## src/rtl/reg_scoreboard_if.sv

```systemverilog
// reg_scoreboard_if: decode/writeback side of the register scoreboard.
//   master : decode stage (drives decoded fields, wb address, flush;
//            receives stall/issue and the tracking status)
//   slave  : reg_scoreboard
interface reg_scoreboard_if #(
  parameter int NREG          = 32,
  parameter int REGADDR_WIDTH = 5,
  parameter int MAX_INFLIGHT  = 4
);
  localparam int IW = $clog2(MAX_INFLIGHT + 1);

  logic                     id_valid;
  logic [REGADDR_WIDTH-1:0] id_rs;
  logic [REGADDR_WIDTH-1:0] id_rt;
  logic                     id_uses_rs;
  logic                     id_uses_rt;
  logic [REGADDR_WIDTH-1:0] id_dest;
  logic [REGADDR_WIDTH-1:0] wb_addr;
  logic                     flush;
  logic                     stall;
  logic                     issue;
  logic [NREG-1:0]          busy;
  logic [IW-1:0]            inflight;
  logic                     err_underflow;

  modport master (
    output id_valid, id_rs, id_rt, id_uses_rs, id_uses_rt, id_dest, wb_addr, flush,
    input  stall, issue, busy, inflight, err_underflow
  );

  modport slave (
    input  id_valid, id_rs, id_rt, id_uses_rs, id_uses_rt, id_dest, wb_addr, flush,
    output stall, issue, busy, inflight, err_underflow
  );
endinterface

```

## src/rtl/reg_scoreboard.sv

```systemverilog
// reg_scoreboard: register-file interlock for the in-order pipeline.
// Keeps a pending-write counter per architectural register (r0 untracked)
// plus a total in-flight count, stalls decode on operand hazards or when
// tracking capacity is exhausted, and releases on writeback retirement.
// Ports:
//   clk, rst : clock, async active-high reset
//   sb       : reg_scoreboard_if.slave (decode fields, wb address, flush in;
//              stall, issue, busy, inflight, err_underflow out)
module reg_scoreboard #(
  parameter int NREG          = 32,
  parameter int REGADDR_WIDTH = 5,
  parameter int CNT_WIDTH     = 2,
  parameter int MAX_INFLIGHT  = 4,
  parameter int WB_BYPASS     = 1
) (
  input  logic             clk,
  input  logic             rst,
  reg_scoreboard_if.slave  sb
);
  localparam int IW = $clog2(MAX_INFLIGHT + 1);
  localparam logic [CNT_WIDTH-1:0] CNT_MAX = '1;
  localparam logic [CNT_WIDTH-1:0] CNT_ONE = CNT_WIDTH'(1);

  logic [NREG-1:0][CNT_WIDTH-1:0] cnt_q, cnt_d;
  logic [IW-1:0]                  inflight_q, inflight_d;
  logic                           err_q;

  logic [CNT_WIDTH-1:0] rs_cnt, rt_cnt, dst_cnt, wb_cnt;
  logic wb_hit, rs_raw, rt_raw, cap_hz, stall, issue, inc, dec, underflow;

  assign rs_cnt  = cnt_q[sb.id_rs];
  assign rt_cnt  = cnt_q[sb.id_rt];
  assign dst_cnt = cnt_q[sb.id_dest];
  assign wb_cnt  = cnt_q[sb.wb_addr];

  // A real retirement this cycle (r0 and empty counters don't count).
  assign wb_hit    = (sb.wb_addr != '0) && (wb_cnt != '0);
  assign underflow = (sb.wb_addr != '0) && (wb_cnt == '0);

  // eff(r) != 0 reduces to: cnt != 0, unless the bypass eats the last pending write.
  assign rs_raw = sb.id_uses_rs && (sb.id_rs != '0) && (rs_cnt != '0) &&
                  !((WB_BYPASS != 0) && (sb.wb_addr == sb.id_rs) && (rs_cnt == CNT_ONE));
  assign rt_raw = sb.id_uses_rt && (sb.id_rt != '0) && (rt_cnt != '0) &&
                  !((WB_BYPASS != 0) && (sb.wb_addr == sb.id_rt) && (rt_cnt == CNT_ONE));

  // Counter saturation gets no writeback credit; the global limit does.
  assign cap_hz = ((sb.id_dest != '0) && (dst_cnt == CNT_MAX)) ||
                  ((inflight_q == IW'(MAX_INFLIGHT)) && !wb_hit);

  assign stall = sb.id_valid && (rs_raw || rt_raw || cap_hz);
  assign issue = sb.id_valid && !stall;
  assign inc   = issue && (sb.id_dest != '0);
  assign dec   = wb_hit;

  always_comb begin
    cnt_d = cnt_q;
    cnt_d[0] = '0;
    for (int r = 1; r < NREG; r++) begin
      if (inc && (sb.id_dest == REGADDR_WIDTH'(r)) &&
          !(dec && (sb.wb_addr == REGADDR_WIDTH'(r))))
        cnt_d[r] = cnt_q[r] + CNT_ONE;
      else if (dec && (sb.wb_addr == REGADDR_WIDTH'(r)) &&
               !(inc && (sb.id_dest == REGADDR_WIDTH'(r))))
        cnt_d[r] = cnt_q[r] - CNT_ONE;
    end
  end

  always_comb begin
    inflight_d = inflight_q;
    if (inc && !dec)      inflight_d = inflight_q + IW'(1);
    else if (dec && !inc) inflight_d = inflight_q - IW'(1);
  end

  always_ff @(posedge clk or posedge rst) begin
    if (rst) begin
      cnt_q      <= '0;
      inflight_q <= '0;
      err_q      <= 1'b0;
    end else if (sb.flush) begin
      // Flush drops all tracking but keeps the sticky error.
      cnt_q      <= '0;
      inflight_q <= '0;
    end else begin
      cnt_q      <= cnt_d;
      inflight_q <= inflight_d;
      if (underflow) err_q <= 1'b1;
    end
  end

  always_comb begin
    sb.busy = '0;
    for (int r = 1; r < NREG; r++) sb.busy[r] = (cnt_q[r] != '0);
  end

  assign sb.stall         = stall;
  assign sb.issue         = issue;
  assign sb.inflight      = inflight_q;
  assign sb.err_underflow = err_q;
endmodule

```

## src/flat_wrapper.sv

```systemverilog
// flat-port wrapper written by rule: the top's interface ports become plain ports
module reg_scoreboard_flat 
#(
  parameter int NREG          = 32,
  parameter int REGADDR_WIDTH = 5,
  parameter int CNT_WIDTH     = 2,
  parameter int MAX_INFLIGHT  = 4,
  parameter int WB_BYPASS     = 1
)
  (clk, rst, sb_id_valid, sb_id_rs, sb_id_rt, sb_id_uses_rs, sb_id_uses_rt, sb_id_dest, sb_wb_addr, sb_flush, sb_stall, sb_issue, sb_busy, sb_inflight, sb_err_underflow);
  reg_scoreboard_if #(.NREG(NREG), .REGADDR_WIDTH(REGADDR_WIDTH), .MAX_INFLIGHT(MAX_INFLIGHT)) sb_i ();
  input  logic clk;
  input  logic rst;
  input wire logic [$bits(sb_i.id_valid)-1:0] sb_id_valid;
  input wire logic [$bits(sb_i.id_rs)-1:0] sb_id_rs;
  input wire logic [$bits(sb_i.id_rt)-1:0] sb_id_rt;
  input wire logic [$bits(sb_i.id_uses_rs)-1:0] sb_id_uses_rs;
  input wire logic [$bits(sb_i.id_uses_rt)-1:0] sb_id_uses_rt;
  input wire logic [$bits(sb_i.id_dest)-1:0] sb_id_dest;
  input wire logic [$bits(sb_i.wb_addr)-1:0] sb_wb_addr;
  input wire logic [$bits(sb_i.flush)-1:0] sb_flush;
  output wire logic [$bits(sb_i.stall)-1:0] sb_stall;
  output wire logic [$bits(sb_i.issue)-1:0] sb_issue;
  output wire logic [$bits(sb_i.busy)-1:0] sb_busy;
  output wire logic [$bits(sb_i.inflight)-1:0] sb_inflight;
  output wire logic [$bits(sb_i.err_underflow)-1:0] sb_err_underflow;
  assign sb_i.id_valid = sb_id_valid;
  assign sb_i.id_rs = sb_id_rs;
  assign sb_i.id_rt = sb_id_rt;
  assign sb_i.id_uses_rs = sb_id_uses_rs;
  assign sb_i.id_uses_rt = sb_id_uses_rt;
  assign sb_i.id_dest = sb_id_dest;
  assign sb_i.wb_addr = sb_wb_addr;
  assign sb_i.flush = sb_flush;
  assign sb_stall = sb_i.stall;
  assign sb_issue = sb_i.issue;
  assign sb_busy = sb_i.busy;
  assign sb_inflight = sb_i.inflight;
  assign sb_err_underflow = sb_i.err_underflow;
  reg_scoreboard #(.NREG(NREG), .REGADDR_WIDTH(REGADDR_WIDTH), .CNT_WIDTH(CNT_WIDTH), .MAX_INFLIGHT(MAX_INFLIGHT), .WB_BYPASS(WB_BYPASS)) u_core (.clk(clk), .rst(rst), .sb(sb_i));
endmodule
```

## config.mk

```make
export PLATFORM = ihp-sg13g2
export DESIGN_NAME = reg_scoreboard_flat
export DESIGN_NICKNAME = d
export VERILOG_FILES = /design/src/rtl/reg_scoreboard_if.sv /design/src/rtl/reg_scoreboard.sv /design/src/flat_wrapper.sv
export SDC_FILE = /design/constraint.sdc
export NUM_CORES = 1
export LEC_CHECK = 0
export ABC_AREA = 0
export BUFFER_PORTS_ARGS = -buffer_cell sg13g2_buf_2
export CORE_ASPECT_RATIO = 1.4
export CORE_MARGIN = 30
export CORE_UTILIZATION = 65
export CTS_BUF_LIST = sg13g2_buf_4 sg13g2_buf_8
export DETAILED_ROUTE_END_ITERATION = 16
export MAX_ROUTING_LAYER = Metal4
export PLACE_DENSITY = 0.93
export SYNTH_ARGS = -nofsm -noshare
export SYNTH_HDL_FRONTEND = slang
export SYNTH_SLANG_ARGS = --single-unit
```

## constraint.sdc

```tcl
create_clock -name clk -period 2.85 [get_ports clk]
set_clock_uncertainty 0.05 [all_clocks]
set_input_delay 0.1425 -clock clk [delete_from_list [all_inputs] [get_ports clk]]
set_output_delay 0.1425 -clock clk [all_outputs]
set_load 0.01 [all_outputs]
```

Word level (Yosys, flattened, before mapping). Index checks and enable logic that the tools add are counted.

Flip-flop bits (word level): 68. Output and inout bits: 38.

Add/subtract/negate cells: 64. Magnitude comparators: 4. Equality and inequality tests: 68. Muxes and demuxes: 74. Bitwise gates (word level): 1. Reductions and logical operators: 283.

Operator list (number): 5-bit equality test (second input constant) (32); 1-bit logical AND (141); 2-bit 2-to-1 mux (66); 3-bit nonzero test (32); 5-bit by 4-bit equality test with 1-bit output (second input constant) (16); 2-bit nonzero test (34); 1-bit zero test (67); 64-bit 2-to-1 mux (1); 2-bit by 1-bit adder with 2-bit output (second input constant) (31); 2-bit by 1-bit subtractor with 2-bit output (second input constant) (31); 2-bit binary-select mux with 5-bit select (4); 5-bit by 3-bit equality test with 1-bit output (second input constant) (8); 5-bit by 6-bit less-than comparator with 1-bit output (second input constant) (4); 5-bit by 2-bit equality test with 1-bit output (second input constant) (4); 5-bit nonzero test (4); 5-bit by 1-bit equality test with 1-bit output (second input constant) (2); 5-bit equality test (2); 3-bit 2-to-1 mux (3); 2-bit by 1-bit equality test with 1-bit output (second input constant) (2); 3-bit by 1-bit adder with 3-bit output (second input constant) (1); 3-bit equality test (second input constant) (1); 1-bit logical OR (3); 3-bit by 1-bit subtractor with 3-bit output (second input constant) (1); 2-bit equality test (second input constant) (1); other kinds (3) (3).

Logic depth before layout (Yosys ltp). Gate-level depths: netlist (run 1).

Depth in word-level cells: 18. Depth in mapped cells: 14.

Worst setup path before layout (run 1). OpenSTA, ideal clock, no wires.

Kind: input to register. From: in sb_id_rs[2]. To: reg u_core.inflight_q[2], in the netlist u_core.sb.inflight[2]. Library setup time: 0.118 ns. Arrival: 1.544 ns. Slack: 1.138 ns. Cell stages on the path: 11. Cell sequence: buf_4 mux4_1 mux4_1 nor3_1 nor4_1 a21oi_2 nand2_1 buf_4 nor4_2 mux2_1 mux2_1.

Longest elaborated chain between the ends: 15.

RTL lines: start, declared (RTL line flat_wrapper.sv:15) `input wire logic [$bits(sb_i.id_rs)-1:0] sb_id_rs;`; 2-bit binary-select mux with 5-bit select (RTL line reg_scoreboard.sv:31) `assign rs_cnt = cnt_q[sb.id_rs];`; 2-bit 2-to-1 mux (not written as such) (RTL line reg_scoreboard.sv:31); 2-bit by 1-bit equality test with 1-bit output (RTL line reg_scoreboard.sv:42) `!((WB_BYPASS != 0) && (sb.wb_addr == sb.id_rs) && (rs_cnt == CNT_ONE));`; 1-bit logical AND (RTL line reg_scoreboard.sv:42); 1-bit zero test (RTL line reg_scoreboard.sv:42); 1-bit logical AND * (RTL line reg_scoreboard.sv:41) `assign rs_raw = sb.id_uses_rs && (sb.id_rs != '0) && (rs_cnt != '0) &&`; 1-bit logical OR * (2 in series) (RTL line reg_scoreboard.sv:50) `assign stall = sb.id_valid && (rs_raw || rt_raw || cap_hz);`; 1-bit logical AND * (RTL line reg_scoreboard.sv:50); 1-bit zero test * (RTL line reg_scoreboard.sv:51) `assign issue = sb.id_valid && !stall;`; 1-bit logical AND * (RTL line reg_scoreboard.sv:51); 1-bit logical AND * (RTL line reg_scoreboard.sv:52) `assign inc = issue && (sb.id_dest != '0);`; 1-bit logical AND or 1-bit zero test (tied branches) (RTL line reg_scoreboard.sv:70, reg_scoreboard.sv:71); 3-bit 2-to-1 mux or 1-bit logical AND (tied branches) (RTL line reg_scoreboard.sv:70, reg_scoreboard.sv:71); 3-bit 2-to-1 mux or 3-bit nonzero test (tied branches); end signal, assigned (RTL line reg_scoreboard.sv:85) `inflight_q <= inflight_d;`; end, declared (RTL line reg_scoreboard.sv:25) `logic [IW-1:0] inflight_q, inflight_d;`.

Every way passes the cells marked *; elsewhere a longest branch is shown, timed or not. The select of a mux whose other input is x is not followed. A chain may end at the register's enable or synchronous reset.

Worst setup path after layout (run 1).
From: in sb_id_rs[0]. To: out sb_issue.

Longest elaborated chain between the ends: 11.

RTL lines: 2-bit binary-select mux with 5-bit select (RTL line reg_scoreboard.sv:31); 2-bit 2-to-1 mux (not written as such) (RTL line reg_scoreboard.sv:31); 2-bit by 1-bit equality test with 1-bit output (RTL line reg_scoreboard.sv:42); 1-bit logical AND (RTL line reg_scoreboard.sv:42); 1-bit zero test (RTL line reg_scoreboard.sv:42); 1-bit logical AND * (RTL line reg_scoreboard.sv:41); 1-bit logical OR * (2 in series) (RTL line reg_scoreboard.sv:50); 1-bit logical AND * (RTL line reg_scoreboard.sv:50); 1-bit zero test * (RTL line reg_scoreboard.sv:51); 1-bit logical AND * (RTL line reg_scoreboard.sv:51); end, declared (RTL line flat_wrapper.sv:23) `output wire logic [$bits(sb_i.issue)-1:0] sb_issue;`.

Marked as above.

==> impl_metrics.csv, run 1 <==
group,metric,value,unit
place,dp_hpwl,24.1,mm
routing,drc,0,
floorplan,dieArea,0.0385,mm^2
status,outcome,"complete, but fails checks",
cts,cts_setup_buffers,0,
global_route,grt_max_degree,17,
routing,via_per_inst,7.91,
cts,cts_buffers,17,
cts,cts.sinks,66,
sta,fmax,395,MHz
setup_path,slowest_delay,320,ps
finish,fin_nets,891,
sta,period_share,88.8,%
sta,slew_headroom,77.6,%
synth,synth_nets,839,
cts,cts_tree,"done",
setup_path,crit_top_cell,"buf_2",
power_and_ir_drop,ir_drop,3.63,mV
finish,fill_cells,844,
sta,finalSetupViolations,0,
cts,clock_latency,230,ps
global_route,grt_pass1_vias,6450,
routing,ant_nets,0,
synth,syn_inst,813,
sta,max_slew.worst_pin.slew,562,ps
synth,synth.top_cells.by_area,"dfrbpq_1, mux4_1, xnor2_1, nand2_1, mux2_1",
sta,hold_viol,0,
synth,syn_area,0.0120,mm^2
floorplan,die_h,220,um
cts,cts_max_level,4,
global_route,grt_use_total,14.9,%
routing,wl,31.2,mm
floorplan,taps,0,
synth,ys_seq_elements,66,
sta,min_period,2530,ps
setup_path,start_kind,"input port",
synth,syn_avg_cell_area,14.7,um^2
setup_path,path_max_fanout,8,
setup_path,path_class,"in -> out",
finish,syn_to_final_growth,3.31,%
cts,cts-root-buf,"buf_8",
routing,vias,6936,
routing,dr.pass1.iters,5,
synth,yosysTopAreaCell,"dfrbpq_1",
floorplan,initial_utilization,65.9,%
min_path,hold_path.class,"in -> reg",
power_and_ir_drop,power_density,195,mW/mm^2
setup_path,crit_required,2660,ps
sta,rsz0062_at_grt,"no",
setup_path,cpMaxStageDelayCell,"mux4_1",
setup_path,path_buf_inv,5,
global_route,grt_pass1_wl,46.7,mm
sta,drv_fanout,1,
floorplan,core_area,0.0181,mm^2
place,portBuffers,62,
power_and_ir_drop,p_leak,434,nW
finish,multi_input_area,0.00743,mm^2
floorplan,row_count,42,
synth,ys_types,37,
setup_path,path_cells,"buf_2 -> buf_1 -> mux4_1 -> mux2_1 -> nor2_1 -> a221oi_1 -> a21oi_2 -> nand2_1 -> buf_2 -> or2_1 -> buf_1 -> nor2_1 -> buf_2",
cts,ctsResizeCount,0,
floorplan,ios,64,
finish,mostFrequentLayoutCells,"nand2_1, buf_2, dfrbpq_1",
finish,final-seq-area,0.00323,mm^2
flow_run,drv_cap,0,
synth,synth_warnings,1,
sta,setup_tns,0,ps
place,place.gp.congestion,0.731,
global_route,grt.overflow.total,0,
cts,clk_pin_slew_worst_paths,30,ps
setup_path,critPathArrivalTime,2340,ps
synth,seq_area_frac_synth,27.0,%
cts,hold_buffers,0,
sta,final_max_slew_viol_count,0,
finish,fin_util,68.1,%
status,violations,"fanout limit",
finish,layout_commonest_cell,"nand2_1",
setup_path,end_kind,"output pin",
finish,n_antenna_cell,0,
global_route,antenna_found_initial,0,
routing,dr.first_iter.drc_count,693,
setup_path,critPathTopFamily,"buffers and inverters",
cts,clk_path_buf_depth,2,
routing,wire_per_inst,35.6,um
floorplan,die_x,175,um
synth,synth_top_area_share,27.0,%
finish,layout-drive-gt1-share,10.7,%
cell usage after synthesis, drive strengths merged:
cell type	n
dfrbpq	66
mux4	40
tielo	1
or3	1
nor2	61
nor2b	29
a21o	16
nand3b	5
nand3	43
a21oi	53
and4	1
or2	37
inv	26
nand4	9
buf	95
and3	15
nor4	17
nand2	80
and2	15
mux2	26
a221oi	8
xnor2	40
or4	4
a22oi	9
o21ai	44
nor3	48
xor2	13
nand2b	11
registers in the layout, summed over array words and instances (netlist names):
| name | cells |
|---|---|
| u_core.cnt_q | 62 |
| u_core.sb.err_underflow | 1 |
| u_core.sb.inflight | 3 |
routing by layer:
metal	GRT usage [%]	vias to the layer above	wire length (um)
Metal4	2.52	0	5220
Metal3	15.2	730	12800
Metal1	-	3037	-
Metal2	26.9	3169	13200
Metal5	-	-	0
final timing paths:
| kind | start | endpoint | slack, ps | cells after the start |
|---|---|---|---|---|
| min reg2reg | u_core.sb.err_underflow | u_core.sb.err_underflow | 240 | 1 |
| max in group asynchronous | rst | u_core.cnt_q[45] | 1970 | 4 |
| min in group asynchronous | rst | u_core.cnt_q[21] | 230 | 2 |
| min | sb_flush | u_core.cnt_q[26] | 150 | 3 |
| max reg2reg | u_core.cnt_q[14] | u_core.cnt_q[29] | 520 | 12 |
| max | sb_id_rs[0] | sb_issue | 320 | 13 |
tightest hold or removal path: cells and delay by family:
kind                   cells  cell delay [ps]
AO/OA/AOI/OAI              1               50
buffers and inverters      2              200
report_power, final:
| part | internal (mW) | switching, mW |
|---|---|---|
| Sequential | 1.27 | 0.0200 |
| Combinational | 0.159 | 0.208 |
| Clock | 0.448 | 0.300 |
through the flow:
stage	area (um^2)	power, mW	cells	hold WS (ps)	setup slack [ps]
finish	12400	2.41	877	153	320
global route	12400	2.46	877	150	192
CTS	12400	2.40	877	136	372
detailed placement	11900	1.66	846	232	249
global placement	11900	1.65	846	225	392
floorplan	12000	1.60	813	241	1140
cell type report:
cell class	count	area share, %
clock buffer	17	3.25
clock inverter	14	0.617
inverter	26	1.16
multi-input combinational	625	60.2
sequential	66	26.2
tie	1	0.0588
timing repair buffer	128	8.55
kinds of logic (layout without fill, tap and decap cells):
family / after synthesis / count (layout) / share of synthesized area [%]
AOI/OAI and AO/OA: 130 / 130 / 10.9
xor gates and xnor gates: 53 / 53 / 6.44
other: 1 / 1 / 0.0607
and+or+nand+nor: 376 / 376 / 28.1
DFF: 66 / 66 / 27.0
buffers and inverters: 121 / 185 / 10.7
muxes: 66 / 66 / 16.7
Power figures use the tool's default switching activity.
==> run 2: changes to the inputs <==
--- a/config.mk
+++ b/config.mk
@@ -9,11 +9,11 @@
 export BUFFER_PORTS_ARGS = -buffer_cell sg13g2_buf_2
 export CORE_ASPECT_RATIO = 1.4
 export CORE_MARGIN = 30
-export CORE_UTILIZATION = 65
+export CORE_UTILIZATION = 55
 export CTS_BUF_LIST = sg13g2_buf_4 sg13g2_buf_8
 export DETAILED_ROUTE_END_ITERATION = 16
 export MAX_ROUTING_LAYER = Metal4
-export PLACE_DENSITY = 0.93
+export PLACE_DENSITY = 0.82
 export SYNTH_ARGS = -nofsm -noshare
 export SYNTH_HDL_FRONTEND = slang
 export SYNTH_SLANG_ARGS = --single-unit
==> impl_metrics.csv, run 2 (same netlist as run 1, synthesis figures left out) <==
group,metric,value,unit
power_and_ir_drop,ir_drop,3.77,mV
global_route,grt.overflow.total,0,
floorplan,row_count,46,
global_route,grt_use_total,13.1,%
finish,layout-drive-gt1-share,10.4,%
place,place.gp.congestion,0.675,
routing,dr.first_iter.drc_count,664,
finish,layout_commonest_cell,"nand2_1",
flow_run,drv_cap,0,
setup_path,crit_required,2660,ps
min_path,hold_path.class,"in -> reg",
cts,cts_setup_buffers,0,
routing,drc,0,
power_and_ir_drop,power_density,195,mW/mm^2
cts,clock_latency,230,ps
cts,cts_buffers,17,
routing,wl,30.8,mm
setup_path,start_kind,"input port",
sta,setup_tns,0,ps
cts,cts_max_level,4,
setup_path,path_class,"in -> out",
sta,fmax,416,MHz
routing,ant_nets,0,
sta,period_share,84.4,%
place,portBuffers,62,
place,dp_hpwl,24.3,mm
finish,fin_nets,896,
global_route,grt_pass1_wl,46.1,mm
setup_path,slowest_delay,260,ps
setup_path,path_buf_inv,6,
sta,slew_headroom,76.5,%
setup_path,critPathTopFamily,"buffers and inverters",
finish,mostFrequentLayoutCells,"nand2_1, buf_1, dfrbpq_1",
floorplan,core_area,0.0216,mm^2
floorplan,die_x,185,um
sta,hold_viol,0,
finish,fill_cells,1241,
cts,clk_pin_slew_worst_paths,30,ps
floorplan,initial_utilization,55.3,%
floorplan,ios,64,
status,outcome,"complete, but fails checks",
cts,cts.sinks,66,
setup_path,path_max_fanout,7,
sta,drv_fanout,1,
sta,rsz0062_at_grt,"no",
cts,clk_path_buf_depth,2,
status,violations,"fanout limit",
sta,max_slew.worst_pin.slew,590,ps
finish,syn_to_final_growth,3.54,%
finish,n_antenna_cell,0,
global_route,grt_max_degree,17,
cts,cts_tree,"done",
cts,hold_buffers,0,
cts,ctsResizeCount,0,
finish,multi_input_area,0.00743,mm^2
floorplan,taps,0,
floorplan,die_h,234,um
sta,min_period,2410,ps
floorplan,dieArea,0.0433,mm^2
routing,wire_per_inst,34.9,um
cts,cts-root-buf,"buf_8",
sta,finalSetupViolations,0,
routing,via_per_inst,7.54,
finish,final-seq-area,0.00323,mm^2
power_and_ir_drop,p_leak,622,nW
setup_path,cpMaxStageDelayCell,"nor2_1",
sta,final_max_slew_viol_count,0,
finish,largest_register_ffs,62,
power_and_ir_drop,design_power_total,2.41,mW
setup_path,path_cells,"buf_2 -> buf_2 -> buf_1 -> mux2_1 -> a22oi_1 -> a21o_1 -> a221oi_1 -> a21oi_2 -> nand2_1 -> buf_1 -> nor2_1 -> buf_1 -> nor2_1 -> buf_2",
global_route,grt_pass1_vias,6247,
routing,vias,6653,
setup_path,critPathArrivalTime,2210,ps
global_route,antenna_found_initial,0,
finish,top_register,"u_core.cnt_q",
setup_path,end_kind,"output pin",
routing,dr.pass1.iters,4,
## run 2: cell count changes in the layout (fill, tap and decap cells not counted), sizes merged
cell  previous run  this run
buf            145       150
## run 2: path summary, 6_finish.rpt
kind | slack (ps) | start | cells after the start | end
max in group asynchronous | 1920 | rst | 4 | u_core.cnt_q[44]
min in group asynchronous | 260 | rst | 2 | u_core.cnt_q[30]
min reg2reg | 240 | u_core.sb.err_underflow | 1 | u_core.sb.err_underflow
max | 440 | sb_id_rs[0] | 14 | sb_stall
max reg2reg | 590 | u_core.cnt_q[62] | 11 | u_core.cnt_q[22]
min | 20 | sb_flush | 2 | u_core.cnt_q[12]
## run 2: metrics by stage
stage	hold WS [ps]	util [%]	instance area (um^2)	cells	setup WS, ps
global route	2.25	57.3	12400	882	323
global placement	224	55.1	11900	851	441
finish	23.1	57.3	12400	882	445
floorplan	241	-	12000	813	1140
CTS	12.2	57.3	12400	882	472
detailed placement	226	55.1	11900	851	393
## run 2: area by class of cell
class,count,share of cell area (%)
Timing Repair Buffer,133,8.75
Inverter,26,1.16
Clock inverter,14,0.616
Multi-Input combinational cell,625,60.1
Tie cell,1,0.0586
Clock buffer,17,3.24
Sequential cell,66,26.1
## run 2: report_power, final
part / switching (mW) / internal, mW
Combinational: 0.210 / 0.159
Clock: 0.304 / 0.448
Sequential: 0.0188 / 1.27
## run 2: layer usage
layer   routed length (um)  track usage (%)
Metal5                   0                -
Metal2               14100             24.2
Metal3               12600             13.1
Metal4                4070             1.91
==> run 3: changes to the inputs <==
--- a/config.mk
+++ b/config.mk
@@ -13,7 +13,7 @@
 export CTS_BUF_LIST = sg13g2_buf_4 sg13g2_buf_8
 export DETAILED_ROUTE_END_ITERATION = 16
 export MAX_ROUTING_LAYER = Metal4
-export PLACE_DENSITY = 0.82
+export PLACE_DENSITY = 0.85
 export SYNTH_ARGS = -nofsm -noshare
 export SYNTH_HDL_FRONTEND = slang
 export SYNTH_SLANG_ARGS = --single-unit
==> constraint.sdc (replaced) <==
create_clock -name clk -period 2.1 [get_ports clk]
set_clock_uncertainty 0.05 [all_clocks]
set_input_delay 0.105 -clock clk [delete_from_list [all_inputs] [get_ports clk]]
set_output_delay 0.105 -clock clk [all_outputs]
set_load 0.01 [all_outputs]
==> impl_metrics.csv, run 3 (same netlist as run 1, synthesis figures left out) <==
group,metric,value,unit
routing,drc,0,
setup_path,path_max_fanout,8,
sta,min_period,2010,ps
finish,largest_register_ffs,62,
finish,layout_commonest_cell,"buf_1",
global_route,grt_max_degree,17,
finish,top_register,"u_core.cnt_q",
min_path,hold_path.class,"in -> reg",
setup_path,cp_num_cells,12,
cts,cts_tree,"done",
finish,fill_cells,1162,
cts,cts_max_level,4,
place,portBuffers,62,
status,outcome,"complete, but fails checks",
floorplan,die_h,234,um
cts,cts_buffers,17,
power_and_ir_drop,power_density,258,mW/mm^2
finish,fin_cells,927,
setup_path,path_class,"reg -> reg",
floorplan,dieArea,0.0433,mm^2
global_route,grt.overflow.total,0,
setup_path,r2r_cells,12,
routing,dr.first_iter.drc_count,607,
min_path,hold_depth,2,
power_and_ir_drop,ir_drop,5.83,mV
floorplan,taps,0,
routing,ant_nets,0,
sta,max_slew.worst_pin.slew,360,ps
routing,dr.pass1.iters,5,
setup_path,path_cells,"or2_1 -> mux4_1 -> nand2_1 -> and3_1 -> a22oi_1 -> nand2_1 -> buf_4 -> buf_2 -> nor3_2 -> buf_8 -> nand2_2 -> a221oi_1",
sta,final_max_slew_viol_count,0,
setup_path,cpMaxStageDelayCell,"dfrbpq_1",
finish,fin_nets,941,
flow_run,drv_cap,0,
routing,wl,31.8,mm
power_and_ir_drop,p_leak,607,nW
global_route,grt_pass1_vias,6212,
finish,mostFrequentLayoutCells,"buf_1, buf_2, nand2_1",
finish,n_antenna_cell,0,
routing,via_per_inst,7.48,
setup_path,critPathArrivalTime,2040,ps
floorplan,initial_utilization,55.3,%
finish,layout-drive-gt1-share,15.0,%
sta,period_share,95.5,%
routing,wire_per_inst,34.3,um
finish,multi_input_area,0.00745,mm^2
global_route,grt_use_total,13.3,%
floorplan,core_area,0.0216,mm^2
sta,slew_headroom,85.7,%
setup_path,start_kind,"flip-flop",
setup_path,slowest_delay,300,ps
sta,finalSetupViolations,0,
place,dp.cells,885,
sta,whs,16.8,ps
routing,vias,6931,
status,violations,"fanout limit",
floorplan,ios,64,
sta,fmax,498,MHz
place,dp_hpwl,25.0,mm
setup_path,crit_required,2140,ps
sta,drv_fanout,1,
setup_path,crit_top_cell,"nand2_1",
floorplan,die_x,185,um
place,place.gp.congestion,0.671,
global_route,grt_pass1_wl,46.4,mm
setup_path,path_buf_inv,3,
sta,hold_viol,0,
cts,clk_pin_slew_worst_paths,30,ps
cts,clk_path_buf_depth,2,
cts,clock_latency,230,ps
finish,final-seq-area,0.00326,mm^2
global_route,antenna_found_initial,0,
finish,syn_to_final_growth,8.48,%
cts,cts-root-buf,"buf_8",
setup_path,critPathTopFamily,"simple AND/OR/NAND/NOR gates",
setup_path,end_kind,"flip-flop",
cts,cts.sinks,66,
floorplan,row_count,46,
==> run 3: cell types whose count changed in the layout (fill, tap and decap cells not counted), sizes merged <==
cell  previous run  this run
buf            150       195
==> run 3: timing repair <==
item / 4_1_cts / 5_1_grt
gates resized for setup: 1 / 32
setup buffers: 7 / 8
hold buffers: 0 / 0
pin swaps: 0 / 4
endpoints found under the setup margin: 2 / 29
==> run 3: path summary, 6_finish.rpt <==
check	from	to	slack (ps)
max in group asynchronous	rst	u_core.sb.inflight[2]	1270
setup / recovery	u_core.cnt_q[16]	u_core.cnt_q[43]	90
setup reg to reg	u_core.cnt_q[16]	u_core.cnt_q[43]	90
min in group asynchronous	rst	u_core.cnt_q[54]	210
hold reg to reg	u_core.sb.err_underflow	u_core.sb.err_underflow	260
hold / removal	sb_flush	u_core.cnt_q[16]	20
==> run 3: cell type report <==
| class | count | share of cell area, % |
|---|---|---|
| Multi-Input combinational cell | 625 | 57.4 |
| Inverter | 26 | 1.11 |
| Tie cell | 1 | 0.0560 |
| Clock inverter | 14 | 0.588 |
| Clock buffer | 17 | 3.09 |
| Timing Repair Buffer | 178 | 12.6 |
| Sequential cell | 66 | 25.1 |
==> run 3: per-stage QoR <==
stage	cell area [um^2]	TNS, ps	power [mW]	utilization (%)	worst slack (ps)
2_1_floorplan	12000	0	2.17	-	421
3_3_place_gp	12300	0	2.28	57.0	128
3_5_place_dp	12300	0	2.29	57.0	9.92
4_1_cts	12900	0	3.30	59.5	4.94
5_1_grt	13000	-3.30	3.42	60.0	-3.30
6_report	13000	0	3.34	60.0	93.6
==> run 3: where the power goes <==
group / total, mW / internal, mW / switching (mW)
combinational: 0.566 / 0.267 / 0.299
clock: 1.02 / 0.609 / 0.413
sequential: 1.75 / 1.73 / 0.0246
==> run 3: metal layers <==
metal,vias to the layer above,global-route usage [%],wire length (um)
Metal3,600,13.1,12500
Metal1,3138,-,-
Metal4,0,1.86,4730
Metal2,3193,24.8,14600
Metal5,-,-,0
